## config.mk

```make
export PLATFORM = ihp-sg13g2
export DESIGN_NAME = id_ex_stage_flat
export DESIGN_NICKNAME = d
export VERILOG_FILES = /design/src/rtl/id_ex_stage_pkg.sv /design/src/rtl/id_ex_stage_if.sv /design/src/rtl/id_ex_stage_hazard_detect.sv /design/src/rtl/id_ex_stage.sv /design/src/flat_wrapper.sv
export SDC_FILE = /design/constraint.sdc
export NUM_CORES = 1
export LEC_CHECK = 0
export BUFFER_PORTS_ARGS = -buffer_cell sg13g2_buf_2
export CAP_MARGIN = 30
export CELL_PAD_IN_SITES_DETAIL_PLACEMENT = 2
export CELL_PAD_IN_SITES_GLOBAL_PLACEMENT = 2
export CORE_ASPECT_RATIO = 0.9
export CORE_MARGIN = 18
export CORE_UTILIZATION = 29
export DETAILED_ROUTE_END_ITERATION = 7
export MAX_ROUTING_LAYER = Metal4
export PLACE_DENSITY_LB_ADDON = 0.1
export RECOVER_POWER = 100
export SYNTH_ARGS = -nofsm -noshare
export SYNTH_HDL_FRONTEND = slang
export SYNTH_SLANG_ARGS = --single-unit
```

## constraint.sdc

```tcl
create_clock -name clk -period 3.9 [get_ports clk]
set_input_delay 0.585 -clock clk [delete_from_list [all_inputs] [get_ports clk]]
set_output_delay 0.585 -clock clk [all_outputs]
set_load 0.01 [all_outputs]
```

## src/rtl/id_ex_stage_pkg.sv

```systemverilog
// ---------------------------------------------------------------------------
// id_ex_stage_pkg
// Shared types and constants for the ID/EX pipeline stage.
//   XLEN / CTRL_W      : datapath and opaque control-bundle widths
//   REG_ZERO           : architectural zero-register index (never a hazard)
//   ZERO_WORD          : all-zero datapath word
//   CTRL_*             : field positions inside the opaque ex_ctrl bundle
//   idex_payload_t     : everything decode hands to EX for one instruction
//   sat_inc32()        : saturating increment for the optional perf counters
// ---------------------------------------------------------------------------
package id_ex_stage_pkg;

    localparam int XLEN   = 32;
    localparam int CTRL_W = 8;

    localparam logic [4:0]      REG_ZERO  = 5'd0;
    localparam logic [XLEN-1:0] ZERO_WORD = '0;

    // Layout of ex_ctrl; the stage itself never looks inside it.
    localparam int CTRL_ALU_OP_LSB = 0;
    localparam int CTRL_ALU_OP_W   = 4;
    localparam int CTRL_BRANCH_BIT = 4;
    localparam int CTRL_JUMP_BIT   = 5;
    localparam int CTRL_WB_SEL_LSB = 6;
    localparam int CTRL_WB_SEL_W   = 2;

    typedef struct packed {
        logic [XLEN-1:0]   pc;
        logic [XLEN-1:0]   imm;
        logic [XLEN-1:0]   rs1_data;
        logic [XLEN-1:0]   rs2_data;
        logic [4:0]        rs1;
        logic [4:0]        rs2;
        logic [4:0]        rd;
        logic              uses_rs1;
        logic              uses_rs2;
        logic              reg_write;
        logic              mem_read;
        logic              mem_write;
        logic [CTRL_W-1:0] ctrl;
    } idex_payload_t;

    function automatic logic [31:0] sat_inc32(input logic [31:0] v);
        return (v == 32'hFFFF_FFFF) ? v : v + 32'd1;
    endfunction

endpackage

```

## src/rtl/id_ex_stage_if.sv

```systemverilog
// ---------------------------------------------------------------------------
// id_ex_stage_if
// Valid/ready instruction bus between pipeline stages.
//   valid : producer holds a valid instruction
//   ready : consumer accepts this cycle
//   data  : instruction payload (idex_payload_t)
// master = producer side, slave = consumer side.
// ---------------------------------------------------------------------------
interface id_ex_stage_if;
    import id_ex_stage_pkg::*;

    logic          valid;
    logic          ready;
    idex_payload_t data;

    modport master (output valid, output data, input ready);
    modport slave  (input valid, input data, output ready);

endinterface

```

## src/rtl/id_ex_stage_hazard_detect.sv

```systemverilog
// ---------------------------------------------------------------------------
// idex_hazard_detect
// Pure combinational load-use compare between the instruction held in EX and
// the one waiting in decode.
//   ex_valid, ex_mem_read, ex_rd           : instruction currently in EX
//   id_valid, id_uses_rs1/2, id_rs1/2      : instruction waiting in decode
//   hazard                                 : decode must wait one cycle
// ---------------------------------------------------------------------------
module idex_hazard_detect
    import id_ex_stage_pkg::*;
(
    input  logic       ex_valid,
    input  logic       ex_mem_read,
    input  logic [4:0] ex_rd,
    input  logic       id_valid,
    input  logic       id_uses_rs1,
    input  logic       id_uses_rs2,
    input  logic [4:0] id_rs1,
    input  logic [4:0] id_rs2,
    output logic       hazard
);

    logic rs1_hit;
    logic rs2_hit;

    // Only operands the instruction really reads can create a dependency.
    assign rs1_hit = id_uses_rs1 & (id_rs1 == ex_rd);
    assign rs2_hit = id_uses_rs2 & (id_rs2 == ex_rd);

    // A load into x0 never produces a value worth waiting for.
    assign hazard = ex_valid & ex_mem_read & (ex_rd != REG_ZERO)
                  & (rs1_hit | rs2_hit) & id_valid;

endmodule

```

## src/rtl/id_ex_stage.sv

```systemverilog
// ---------------------------------------------------------------------------
// id_ex_stage
// ID/EX pipeline register with load-use interlock and redirect flush.
//   clk, rst_n (sync, active-low), flush (redirect kills stage + incoming)
//   id_if  (slave)  : decoded instruction from ID, id_if.ready back-pressure
//   ex_if  (master) : held instruction to EX, ex_if.ready = EX consumes it
//   stall_o         : load-use hazard this cycle (fetch/PC hold)
// Optional macro IDEX_PERF_CNT_EN adds saturating counters perf_accept,
// perf_bubble (load-use bubbles) and perf_flush (flushes killing a valid
// instruction).
// ---------------------------------------------------------------------------
module id_ex_stage
    import id_ex_stage_pkg::*;
(
    input  logic          clk,
    input  logic          rst_n,
    input  logic          flush,
    id_ex_stage_if.slave  id_if,
    id_ex_stage_if.master ex_if,
    output logic          stall_o
`ifdef IDEX_PERF_CNT_EN
    ,
    output logic [31:0]   perf_accept,
    output logic [31:0]   perf_bubble,
    output logic [31:0]   perf_flush
`endif
);

    logic          ex_valid_q;
    idex_payload_t ex_q;
    idex_payload_t ex_out;
    logic          hazard;
    logic          ready;
    logic          accept;
    logic          bubble;

    idex_hazard_detect u_hazard (
        .ex_valid    (ex_valid_q),
        .ex_mem_read (ex_q.mem_read),
        .ex_rd       (ex_q.rd),
        .id_valid    (id_if.valid),
        .id_uses_rs1 (id_if.data.uses_rs1),
        .id_uses_rs2 (id_if.data.uses_rs2),
        .id_rs1      (id_if.data.rs1),
        .id_rs2      (id_if.data.rs2),
        .hazard      (hazard)
    );

    // rst_n gates ready so decode never sees a handshake while in reset.
    assign ready       = rst_n & ~flush & ~hazard & (~ex_valid_q | ex_if.ready);
    assign id_if.ready = ready;
    assign accept      = id_if.valid & ready;
    // Covers both the load-use bubble and a plain empty upstream.
    assign bubble      = ex_if.ready & ex_valid_q & ~accept;
    assign stall_o     = hazard;

    always_ff @(posedge clk) begin
        if (!rst_n) begin
            ex_valid_q <= 1'b0;
            ex_q       <= '0;
        end else if (flush) begin
            ex_valid_q <= 1'b0;
        end else if (accept) begin
            ex_valid_q <= 1'b1;
            ex_q       <= id_if.data;
        end else if (bubble) begin
            ex_valid_q <= 1'b0;
        end
    end

    // Side-effecting controls are masked so a bubble can never write state.
    always_comb begin
        ex_out           = ex_q;
        ex_out.reg_write = ex_q.reg_write & ex_valid_q;
        ex_out.mem_read  = ex_q.mem_read  & ex_valid_q;
        ex_out.mem_write = ex_q.mem_write & ex_valid_q;
    end

    assign ex_if.valid = ex_valid_q;
    assign ex_if.data  = ex_out;

`ifdef IDEX_PERF_CNT_EN
    always_ff @(posedge clk) begin
        if (!rst_n) begin
            perf_accept <= '0;
            perf_bubble <= '0;
            perf_flush  <= '0;
        end else begin
            if (accept)
                perf_accept <= sat_inc32(perf_accept);
            // Only bubbles caused by the interlock, not an idle upstream.
            if (!flush && bubble && hazard)
                perf_bubble <= sat_inc32(perf_bubble);
            if (flush && ex_valid_q)
                perf_flush <= sat_inc32(perf_flush);
        end
    end
`endif

endmodule

```

## src/flat_wrapper.sv

```systemverilog
// flat-port wrapper written by rule: the top's interface ports become plain ports
module id_ex_stage_flat import id_ex_stage_pkg::*;
  (clk, rst_n, flush, stall_o, id_if_valid, id_if_data, id_if_ready, ex_if_valid, ex_if_data, ex_if_ready);
  id_ex_stage_if id_if_i ();
  id_ex_stage_if ex_if_i ();
  input  logic clk;
  input  logic rst_n;
  input  logic flush;
  output logic stall_o;
  input wire logic [$bits(id_if_i.valid)-1:0] id_if_valid;
  input wire logic [$bits(id_if_i.data)-1:0] id_if_data;
  output wire logic [$bits(id_if_i.ready)-1:0] id_if_ready;
  output wire logic [$bits(ex_if_i.valid)-1:0] ex_if_valid;
  output wire logic [$bits(ex_if_i.data)-1:0] ex_if_data;
  input wire logic [$bits(ex_if_i.ready)-1:0] ex_if_ready;
  assign id_if_i.valid = id_if_valid;
  assign id_if_i.data = id_if_data;
  assign id_if_ready = id_if_i.ready;
  assign ex_if_valid = ex_if_i.valid;
  assign ex_if_data = ex_if_i.data;
  assign ex_if_i.ready = ex_if_ready;
  id_ex_stage u_core (.clk(clk), .rst_n(rst_n), .flush(flush), .id_if(id_if_i), .ex_if(ex_if_i), .stall_o(stall_o));
endmodule
```

; ---- After elaboration in Yosys (flattened, before gate mapping)
; Cells that the tools add are included.
[classes]
muxes = 2
n_shift = 0
div_mod_pow = 0
add_sub_neg = 0
eq_ne = 2
magnitude_cmp = 0
mul = 0
n_reduce_logical = 4
bitwise = 21
[op_table]
columns = operator, count
row1 = bitwise AND 1 bit, 14
row2 = equality test 5 bit, 2
row3 = inverter 1 bit, 5
row4 = nonzero test 5 bit, 1
row5 = two-way mux 1 bit, 2
row6 = bitwise OR 1 bit, 2
row7 = AND reduction 2 bit, 1
row8 = nonzero test 2 bit, 1
row9 = OR reduction 2 bit, 1
[totals]
latchBits = 0
output_inout_bits = 159
n_memories = 0
reg_bits = 157
rom_bits = 0
word_cells = 43
ram_bits = 0

; ---- Depth between registers and ports, before layout
; Gate-level depths: netlist of the first run.
[logic_depth]
ltp_word = 13
ltp_mapped = 9
ltp_nobuf = 5

; ---- By module
; Synthesis of the first run repeated with hierarchy kept, for this count alone.
[hier_totals]
cells_unflattened = 687
hier_area_um2 = 13921.9
[by_module_without_submodules]
columns = module, n_inst, area_each_um2, cells_each
row1 = id_ex_stage, 1, 13675.1, 669
row2 = idex_hazard_detect, 1, 246.8, 18

; ---- Worst setup path after synthesis of the first run
; OpenSTA, ideal clock, no wires.
[synth_path]
kind = input port to output port
startpoint = in id_if_data[27]
endpoint = out id_if_ready
path_slack_ps = 2153
t_arrival_ps = 1162
stages = 5
cell_sequence = xor2_1 -> nor4_2 -> a22oi_1 -> nor2_1 -> nor2_1
[synth_via]
elab_chain_len = 8
[synth_lines]
columns = element, line
row1 = "start, declared", flat_wrapper.sv:11  ; input wire logic [$bits(id_if_i.data)-1:0] id_if_data;
row2 = equality test 5 bit, id_ex_stage_hazard_detect.sv:27  ; assign rs1_hit = id_uses_rs1 & (id_rs1 == ex_rd);
row3 = bitwise AND 1 bit, id_ex_stage_hazard_detect.sv:27
row4 = bitwise OR 1 bit, id_ex_stage_hazard_detect.sv:32  ; & (rs1_hit | rs2_hit) & id_valid;
row5 = bitwise AND 1 bit (2 in a row), id_ex_stage_hazard_detect.sv:32
row6 = via stall_o, flat_wrapper.sv:9  ; output logic stall_o;
row7 = inverter 1 bit, id_ex_stage.sv:50  ; assign ready = rst_n & ~flush & ~hazard & (~ex_valid_q | ex_if.ready);
row8 = bitwise AND 1 bit (2 in a row), id_ex_stage.sv:50
row9 = "end, declared", flat_wrapper.sv:12  ; output wire logic [$bits(id_if_i.ready)-1:0] id_if_ready;
; The timed path passes the listed nets, and every way through them passes these cells.

; ---- Worst setup path in the final report of the first run
[layout_path]
startpoint = in id_if_data[27]
endpoint = reg u_core.ex_q (netlist bit u_core.ex_if.data[41])
[layout_via]
elab_chain_len = 10
[layout_lines]
columns = element, line
row1 = equality test 5 bit, id_ex_stage_hazard_detect.sv:27
row2 = bitwise AND 1 bit, id_ex_stage_hazard_detect.sv:27
row3 = bitwise OR 1 bit, id_ex_stage_hazard_detect.sv:32
row4 = bitwise AND 1 bit (2 in a row), id_ex_stage_hazard_detect.sv:32
row5 = inverter 1 bit, id_ex_stage.sv:50
row6 = bitwise AND 1 bit (2 in a row), id_ex_stage.sv:50
row7 = bitwise AND 1 bit, id_ex_stage.sv:52  ; assign accept = id_if.valid & ready;
row8 = AND reduction 2 bit (no line), --
row9 = "end signal, assigned", id_ex_stage.sv:65  ; ex_q <= id_if.data;
row10 = "end, declared", id_ex_stage.sv:30  ; idex_payload_t ex_q;
; No other way between the ends.
; A chain may end at the register's enable or synchronous reset.

==> results of run 1 <==
[worst max-delay path: cells and delay by family]
kind | cells | cell delay (ns)
buffers and inverters | 4 | 0.83
AO/OA/AOI/OAI | 2 | 0.45
AND/OR/NAND/NOR | 1 | 0.22
multiplexers | 1 | 0.21
XOR/XNOR | 1 | 0.10
[state kept, by name (all words and copies together), names as in the netlist]
register / flops
u_core.ex_if.valid: 1
u_core.ex_q: 3
u_core.ex_if.data: 153
[area by class of cell]
type / count / area [um2]
clock buffers: 49 / 1500
clock inverters: 3 / 16.3
fillers: 3331 / 30700
inverters: 1 / 5.44
multi-input cells: 342 / 4580
flip-flops and latches: 157 / 7690
tie cells: 157 / 1140
repair buffers: 369 / 2970
[per-stage QoR]
stage | cell area (um2) | setup slack (ns)
6_report | 17900 | 1.75
4_1_cts | 18200 | 1.77
5_1_grt | 17900 | 1.38
3_5_place_dp | 16700 | 1.40
2_1_floorplan | 15400 | 2.15
3_3_place_gp | 16700 | 1.41
[logic make-up after synthesis]
family | after synthesis | synth area share, %
AOI/OAI and AO/OA | 4 | 0.266
xor gates and xnor gates | 10 | 1.01
buffers and inverters | 190 | 14.1
DFF | 157 | 53.8
muxes | 156 | 19.8
other | 1 | 0.0507
and+or+nand+nor | 172 | 11.1
[layout by cell type (no fill, tap or decap), types with 2 or more instances in the layout]
cell / instances
and2_1: 161
buf_1: 209
buf_16: 16
buf_2: 160
buf_8: 33
dfrbpq_1: 157
inv_1: 4
mux2_1: 156
nand2b_1: 4
nor2_1: 3
nor4_1: 2
o21ai_1: 2
tiehi: 157
xnor2_1: 2
xor2_1: 8
[metal layers]
metal,routed length [um],vias to the layer above,global-route usage [%]
Metal5,0,-,-
Metal1,-,2845,-
Metal2,17900,2272,15.7
Metal4,33,0,0
Metal3,16300,4,11.7
[path summary, 6_finish.rpt]
kind                               from                    end  slack [ns]
hold / removal    u_core.ex_if.data[63]  u_core.ex_if.data[63]        0.38
setup / recovery         id_if_data[27]  u_core.ex_if.data[41]        1.75
setup reg to reg  u_core.ex_if.data[15]  u_core.ex_if.data[41]        1.78
hold reg to reg   u_core.ex_if.data[63]  u_core.ex_if.data[63]        0.38
[where the power goes]
part | switching (W) | internal (W) | total, W
registers | 0.0000286 | 0.00229 | 0.00232
logic | 0.000135 | 0.000148 | 0.000283
clock network | 0.000561 | 0.00122 | 0.00178
==> metrics, run 1 <==
per-cell routed wire length=31.8 um; first-pass GRT wire length=slightly below 50000 um; Worst setup EP type=flop; fin util=36.9%; row count=55; RSZ-0062 raised after global routing=no; crit-path cells=buf_2 > xor2_1 > nor4_1 > a22oi_1 > o21ai_1 > buf_1 > buf_1 > buf_1 > mux2_1; most common cell in the synthesized netlist=buf_1; post-DP HPWL=approximately 28000 um; Mean Syn Cell Area=20.7 um2; max-slew violation count=0; Synth top area share=approximately 54%; status=finished with violations; sequential area share after synthesis=53.8%; die area=approximately 67000 um2; slowest stage cell, crit path=o21ai_1; Req. time, crit path=4.15 ns; core region area=around 49000 um2; tap cells=0; initial DRC count=between 100 and 150; post-route total power=0.00438 W; Starting Density=between 20% and 30%; CTS tree=built; worst vdd ir=roughly 6.3 mV; Mapped Area=around 14000 um2; most instantiated cells after synthesis=buf_1 (171), and2_1 (161), dfrbpq_1 (157); crit path kind=in -> reg; count of cell types in the netlist=19; htree depth=5; largest net degree at the start of global routing=17; post-synthesis cell count=690; nets@finish=~1200; worst-case reg-to-reg path depth=8; Hold Path Class=reg -> reg; most frequent CP cell=buf_1; Power Dens Cells=245 nW/um2; CP arrival=approximately 2.4 ns; relative slew slack=88.9%; Min Hold Slack=~0.38 ns; WHS Path Cells=2; Root Driver=buf_8; pins over their fanout limit=1; clock edge transition at the registers on the reported setup and hold paths=0.03 ns; ranking of synthesized cells by area=dfrbpq_1 (54%), mux2_1 (20%), and2_1 (10%), buf_1 (8.7%), buf_16 (5.1%); P_leak=a little under 2000 nW; failing checks=max-fanout violations; synthesized flop and latch total=about 160; worst slew pin tran=~0.28 ns; # IOs=320; largest area contributor in the netlist=dfrbpq_1; # resized after CTS=0; dpl cells=1026; postcts setup bufs=0; CTS Buffer Depth=3; Worst-Skew Late Latency=roughly 0.37 ns; number of global-route vias before repair=between 6000 and 7000; CP max stage delay=0.28 ns; maximum clock rate=roughly 470 MHz; dominant synthesized flop cell=dfrbpq_1; setup TNS=0 ns; ant diodes=0; final period utilization=between 50 and 60%; Hold Fails Final Rpt=0; die height=roughly 250 um; initial antenna violation count=0; hold_buf cts=0; gpl congestion=slightly above 0.7; TritonCTS Buffers=49; share of cells above drive strength 1=19.5%; crit path launch type=input pin; global route total overflow=0; setup violators final=0; DRC=0; die width=between 200 and 300 um; antenna-violating nets left=0; Total Wirelength=34200 um; clock sinks=around 160; crit path time final=between 2 and 2.5 ns; IO buf count=319; area delta synth->final=25.2%; via/cell ratio=4.75; Worst Skew=between 0.004 and 0.005 ns; Synthesis Warnings=1; Max FO, Critical Path=8; drt first pass iters=4; Max Cap Viol=0; GRT Total Usage=under 10%; Finished Layout Cells=approximately 1100; detailed-route via count=5121
Power figures use the tool's default switching activity.
==> run 2, diff against run 1 <==
- ABC_AREA: default -> 1
- clock period: 3.9 -> 2 ns (I/O delays scaled with it)
==> run 2 against run 1 <==
Net effect:
- the run still ends with max-fanout violations unresolved
- register-to-register slack worse by 1.5 ns
- sequential cell count stayed put
- die area is 22% higher
- cell count is 53% higher
- wire length grew 37%
- total power increased by 100%
- sequential power increased by 94%
- global-route usage rose by 1.3 points
- clock-buffer cell count is the same
- worst setup slack got worse by 1.5 ns
- design area is 22% higher
- largest power group unchanged
==> metrics, run 2 <==
status=finished with violations; clock sinks=157; tap cells=0; most common cell in the synthesized netlist=buf_1; TritonCTS Buffers=just under 50; Max Cap Viol=0; CTS Buffer Depth=3; CTS tree=built; Hold Fails Final Rpt=0; count of cell types in the netlist=23; worst vdd ir=7.42 mV; largest area contributor in the netlist=dfrbpq_1; die area=roughly 80000 um2; per-cell routed wire length=28.4 um; ranking of synthesized cells by area=dfrbpq_1 (43%), nand4_1 (9.4%), nand2b_2 (8.9%), buf_1 (7.8%), nand2_1 (7.1%); WHS Path Cells=3; Setup crit end=id_if_ready; crit path time final=1.77 ns; dominant synthesized flop cell=dfrbpq_1; # IOs=between 300 and 400; detailed-route via count=8116; Max FO, Critical Path=7; fin area=roughly 22000 um2; final period utilization=roughly nine tenths; GRT Total Usage=about a tenth; max FFs per register=153; largest net degree at the start of global routing=17; Starting Density=roughly 30%; number of global-route vias before repair=between 9000 and 10000; Mapped Area=~18000 um2; commonest non-fill, non-tap cell in the layout=buf_1; initial antenna violation count=0; RR Endpoint=u_core.ex_if.data[153]; htree depth=5; setup violators final=0; crit path from=u_core.ex_if.data[16]; Total Wirelength=about 47000 um; DP Area=just over 20000 um2; most frequent cells in the layout=buf_1 (282), nand2_1 (176), buf_2 (173); Synth top area share=between 40% and 50%; Req. time, crit path=between 1.5 and 2 ns; Hold Path Class=in -> reg; P_leak=2530 nW; Root Driver=buf_8; max-slew violation count=0; synthesized flop and latch total=roughly 160; sequential area share after synthesis=a little over two fifths; core region area=just over 60000 um2; die width=just under 300 um; pins over their fanout limit=1; CP arrival=approximately 1.5 ns; IO buf count=between 300 and 400; post-DP HPWL=38900 um; Worst-Skew Late Latency=between 0.3 and 0.4 ns; initial DRC count=between 300 and 400; worst slew pin tran=approximately 0.28 ns; post-synthesis cell count=about 1200; crit path kind=reg -> out; gpl congestion=about 0.67; most instantiated cells after synthesis=buf_1 (192), nand2_1 (176), inv_1 (160); relative slew slack=slightly below 90%; ant diodes=0; setup TNS=0 ns; failing checks=max-fanout violations; antenna-violating nets left=0; drt first pass iters=4; reg2reg setup slack=0.26 ns; die height=272 um; first-pass GRT wire length=70300 um; Power Dens Cells=407 nW/um2; worst-case reg-to-reg path depth=13; r2r startpoint=u_core.ex_if.data[16]; maximum clock rate=between 500 and 600 MHz; global route total overflow=0; via/cell ratio=4.91; Mean Syn Cell Area=between 10 and 15 um2; nets@finish=between 1500 and 2000; row count=62; Synthesis Warnings=1; Worst setup EP type=output pin; DRC=0; Worst Skew=0.00570 ns; area delta synth->final=21.2%; hold_buf cts=0; clock edge transition at the registers on the reported setup and hold paths=~0.03 ns; share of cells above drive strength 1=approximately a quarter; crit path launch type=flop; RSZ-0062 raised after global routing=no
-- run 2: how the worst min path moves through the flow --
stage,from,endpoint,slack [ns]
floorplan,u_core.ex_if.data[51],u_core.ex_if.data[51],0.33
global placement,u_core.ex_if.data[24],u_core.ex_if.data[24],0.34
detailed placement,u_core.ex_if.data[54],u_core.ex_if.data[54],0.34
CTS,flush,u_core.ex_if.valid,0.11
global route,flush,u_core.ex_if.valid,0.11
finish,flush,u_core.ex_if.valid,0.14
-- run 2: layout make-up --
class                   instances  area, um2
clock buffers                  49       1500
clock inverters                 3       16.3
fillers                      4436      39600
inverters                     164        900
multi-input cells             663       6840
flip-flops and latches        157       7690
tie cells                     157       1140
repair buffers                459       3690
-- run 2: report_power, final --
group	total, W	internal (W)	switching (W)
registers	0.00450	0.00444	0.0000561
logic	0.000870	0.000444	0.000426
clock network	0.00350	0.00238	0.00112
-- run 2: cells by family after synthesis --
logic type	after synthesis	share of synthesized area, %
and+or+nand+nor	653	38.1
buffers and inverters	407	18.4
DFF	157	42.8
xor gates and xnor gates	6	0.484
AOI/OAI and AO/OA	4	0.202
other	1	0.0404
-- run 2: worst max-delay path, stage by stage, from the launching register on --
cell	delay, ns
dfrbpq_1	0.23
xnor2_1	0.11
nand2_1	0.10
nor2_1	0.07
nand2_1	0.07
nand2_2	0.05
nand2_2	0.05
buf_4	0.10
buf_1	0.13
inv_1	0.06
nor2b_1	0.04
buf_1	0.09
-- run 2: repair_timing --
action / 4_1_cts / 5_1_grt
setup buffers: 0 / 1
endpoints found under the hold margin: 0 / 0
setup endpoints to repair: 1 / 2
resized for setup: 2 / 4
pin swaps: 0 / 0
-- run 2: per-stage QoR --
stage / hold slack, ns / instances / power, W / worst slack, ns / util, %
5_1_grt: 0.109 / 1652 / 0.00922 / 0.0479 / 35.5
4_1_cts: 0.112 / 1651 / 0.00902 / 0.0198 / 36.2
3_3_place_gp: 0.339 / 1599 / 0.00546 / 0.337 / 33.7
6_report: 0.142 / 1652 / 0.00887 / 0.232 / 35.5
2_1_floorplan: 0.326 / 1384 / 0.00517 / 0.691 / -
3_5_place_dp: 0.345 / 1599 / 0.00547 / 0.292 / 33.7
-- run 2: metal layers --
metal	vias to the layer above	routed length [um]	global-route usage, %
Metal1	4467	-	-
Metal3	16	21000	12.4
Metal4	0	105	0
Metal5	-	0	-
Metal2	3633	25800	18.9
==> run 3, diff against run 2 <==
- PLACE_DENSITY_LB_ADDON: 0.1 -> 0.05
==> run 3 against run 2 <==
Net effect:
- sequential power is essentially flat
- critical path depth is the same
- sequential share of layout area grew 0.073 points
- utilization shrank 0.065 points
- clock power is essentially flat
- combinational power is essentially flat
- via count shrank 0.57%
- total power grew 0.22%
- highest routed layer unchanged
- the flow still finishes with violations (max-fanout violations)
- wire length grew 0.94%
- cell count shrank 0.30%
- design area shrank 0.18%
==> metrics, run 3 (synthesized netlist as in run 2, its figures left out) <==
failing checks=max-fanout violations; setup TNS=0 ns; crit path launch type=flop; crit path time final=between 1.5 and 2 ns; drt first pass iters=4; Worst setup EP type=output pin; post-route total power=0.00889 W; CTS tree=built; Max FO, Critical Path=8; Hold Path Class=in -> reg; setup violators final=0; maximum clock rate=roughly 560 MHz; first-pass GRT wire length=about 70000 um; commonest non-fill, non-tap cell in the layout=buf_1; crit path from=u_core.ex_if.data[15]; Max Cap Viol=0; largest net degree at the start of global routing=17; worst slew pin tran=approximately 0.27 ns; tap cells=0; r2r startpoint=u_core.ex_if.data[15]; TritonCTS Buffers=49; GRT Total Usage=a little over a tenth; Starting Density=29.3%; IO buf count=about 320; clock sinks=about 160; most frequent cells in the layout=buf_1 (285), nand2_1 (176), buf_2 (167); dpl cells=~1600; pins over their fanout limit=1; initial DRC count=between 200 and 250; gpl congestion=slightly below 0.7; Root Driver=buf_8; clock edge transition at the registers on the reported setup and hold paths=0.03 ns; relative slew slack=between 80% and 90%; initial antenna violation count=0; per-cell routed wire length=between 20 and 30 um; die width=~300 um; post-DP HPWL=just under 40000 um; row count=between 60 and 70; DRC=0; hold_buf cts=0; ant diodes=0; detailed-route via count=8070; area delta synth->final=21.0%; max FFs per register=about 150; reg2reg setup slack=around 0.31 ns; Total Wirelength=about 47000 um; antenna-violating nets left=0; # IOs=between 300 and 400; core region area=between 60000 and 70000 um2; Power Dens Cells=between 400 and 500 nW/um2; RSZ-0062 raised after global routing=no; worst vdd ir=about 7.4 mV; global route total overflow=0; die height=272 um; die area=a little over 80000 um2; via/cell ratio=just under 5; final period utilization=roughly 89%; Hold Crit Start=flush; nets@finish=around 1800; htree depth=5; Worst-Skew Late Latency=between 0.3 and 0.4 ns; CP arrival=around 1.5 ns; CTS Buffer Depth=3; status=finished with violations; crit path kind=reg -> out; Finished Layout Cells=1647; max-slew violation count=0; P_leak=about 2500 nW; Worst Skew=0.00694 ns; Req. time, crit path=approximately 1.7 ns; Hold Fails Final Rpt=0; number of global-route vias before repair=roughly 9600; share of cells above drive strength 1=around a quarter
[run 3: per-layer routing]
metal | wire length [um] | global-route usage, % | vias to the layer above
Metal5 | 0 | - | -
Metal4 | 77 | 0 | 0
Metal3 | 22300 | 12.9 | 19
Metal2 | 25000 | 18.1 | 3581
Metal1 | - | - | 4470
[run 3: repair_timing]
item,CTS,global route
gates resized for setup,1,5
setup endpoints to repair,1,2
setup buffers,0,0
[run 3: final cells by class]
class,instances,area (um2)
Fill cell,4417,39700
Sequential cell,157,7700
Multi-Input combinational cell,663,6870
Timing Repair Buffer,454,3620
Clock buffer,49,1500
Tie cell,157,1140
Inverter,164,900
Clock inverter,3,16.3
[run 3: worst max-delay path, stage by stage, from the launching register on]
cell and delay, ns:
dfrbpq_1 0.24, inv_2 0.06, o21ai_1 0.09, nor2_1 0.05
nand2_1 0.04, nand2_1 0.07, nand2_2 0.06, buf_2 0.14
buf_4 0.15, inv_1 0.05, nor2b_1 0.06, buf_1 0.10
[run 3: where the power goes]
group / switching [W] / internal, W / total (W)
Clock: 0.00114 / 0.00238 / 0.00352
Sequential: 0.0000569 / 0.00444 / 0.00450
Combinational: 0.000425 / 0.000444 / 0.000869
Total: 0.00162 / 0.00727 / 0.00889
[run 3: path summary, 6_finish.rpt]
kind	end	cells past startpoint
min reg2reg	u_core.ex_if.data[47]	2
max	id_if_ready	11
min	u_core.ex_if.valid	3
max reg2reg	u_core.ex_if.data[3]	12
[run 3: per-stage QoR]
stage | cell area (um2) | hold slack [ns] | setup WS [ns] | utilization [%]
finish | 21800 | 0.142 | 0.224 | 35.4
global placement | 20600 | 0.342 | 0.258 | 33.6
detailed placement | 20600 | 0.345 | 0.190 | 33.6
global route | 21800 | 0.111 | 0.0213 | 35.4
CTS | 22100 | 0.108 | 0.0296 | 36.0
floorplan | 19100 | 0.326 | 0.691 | -
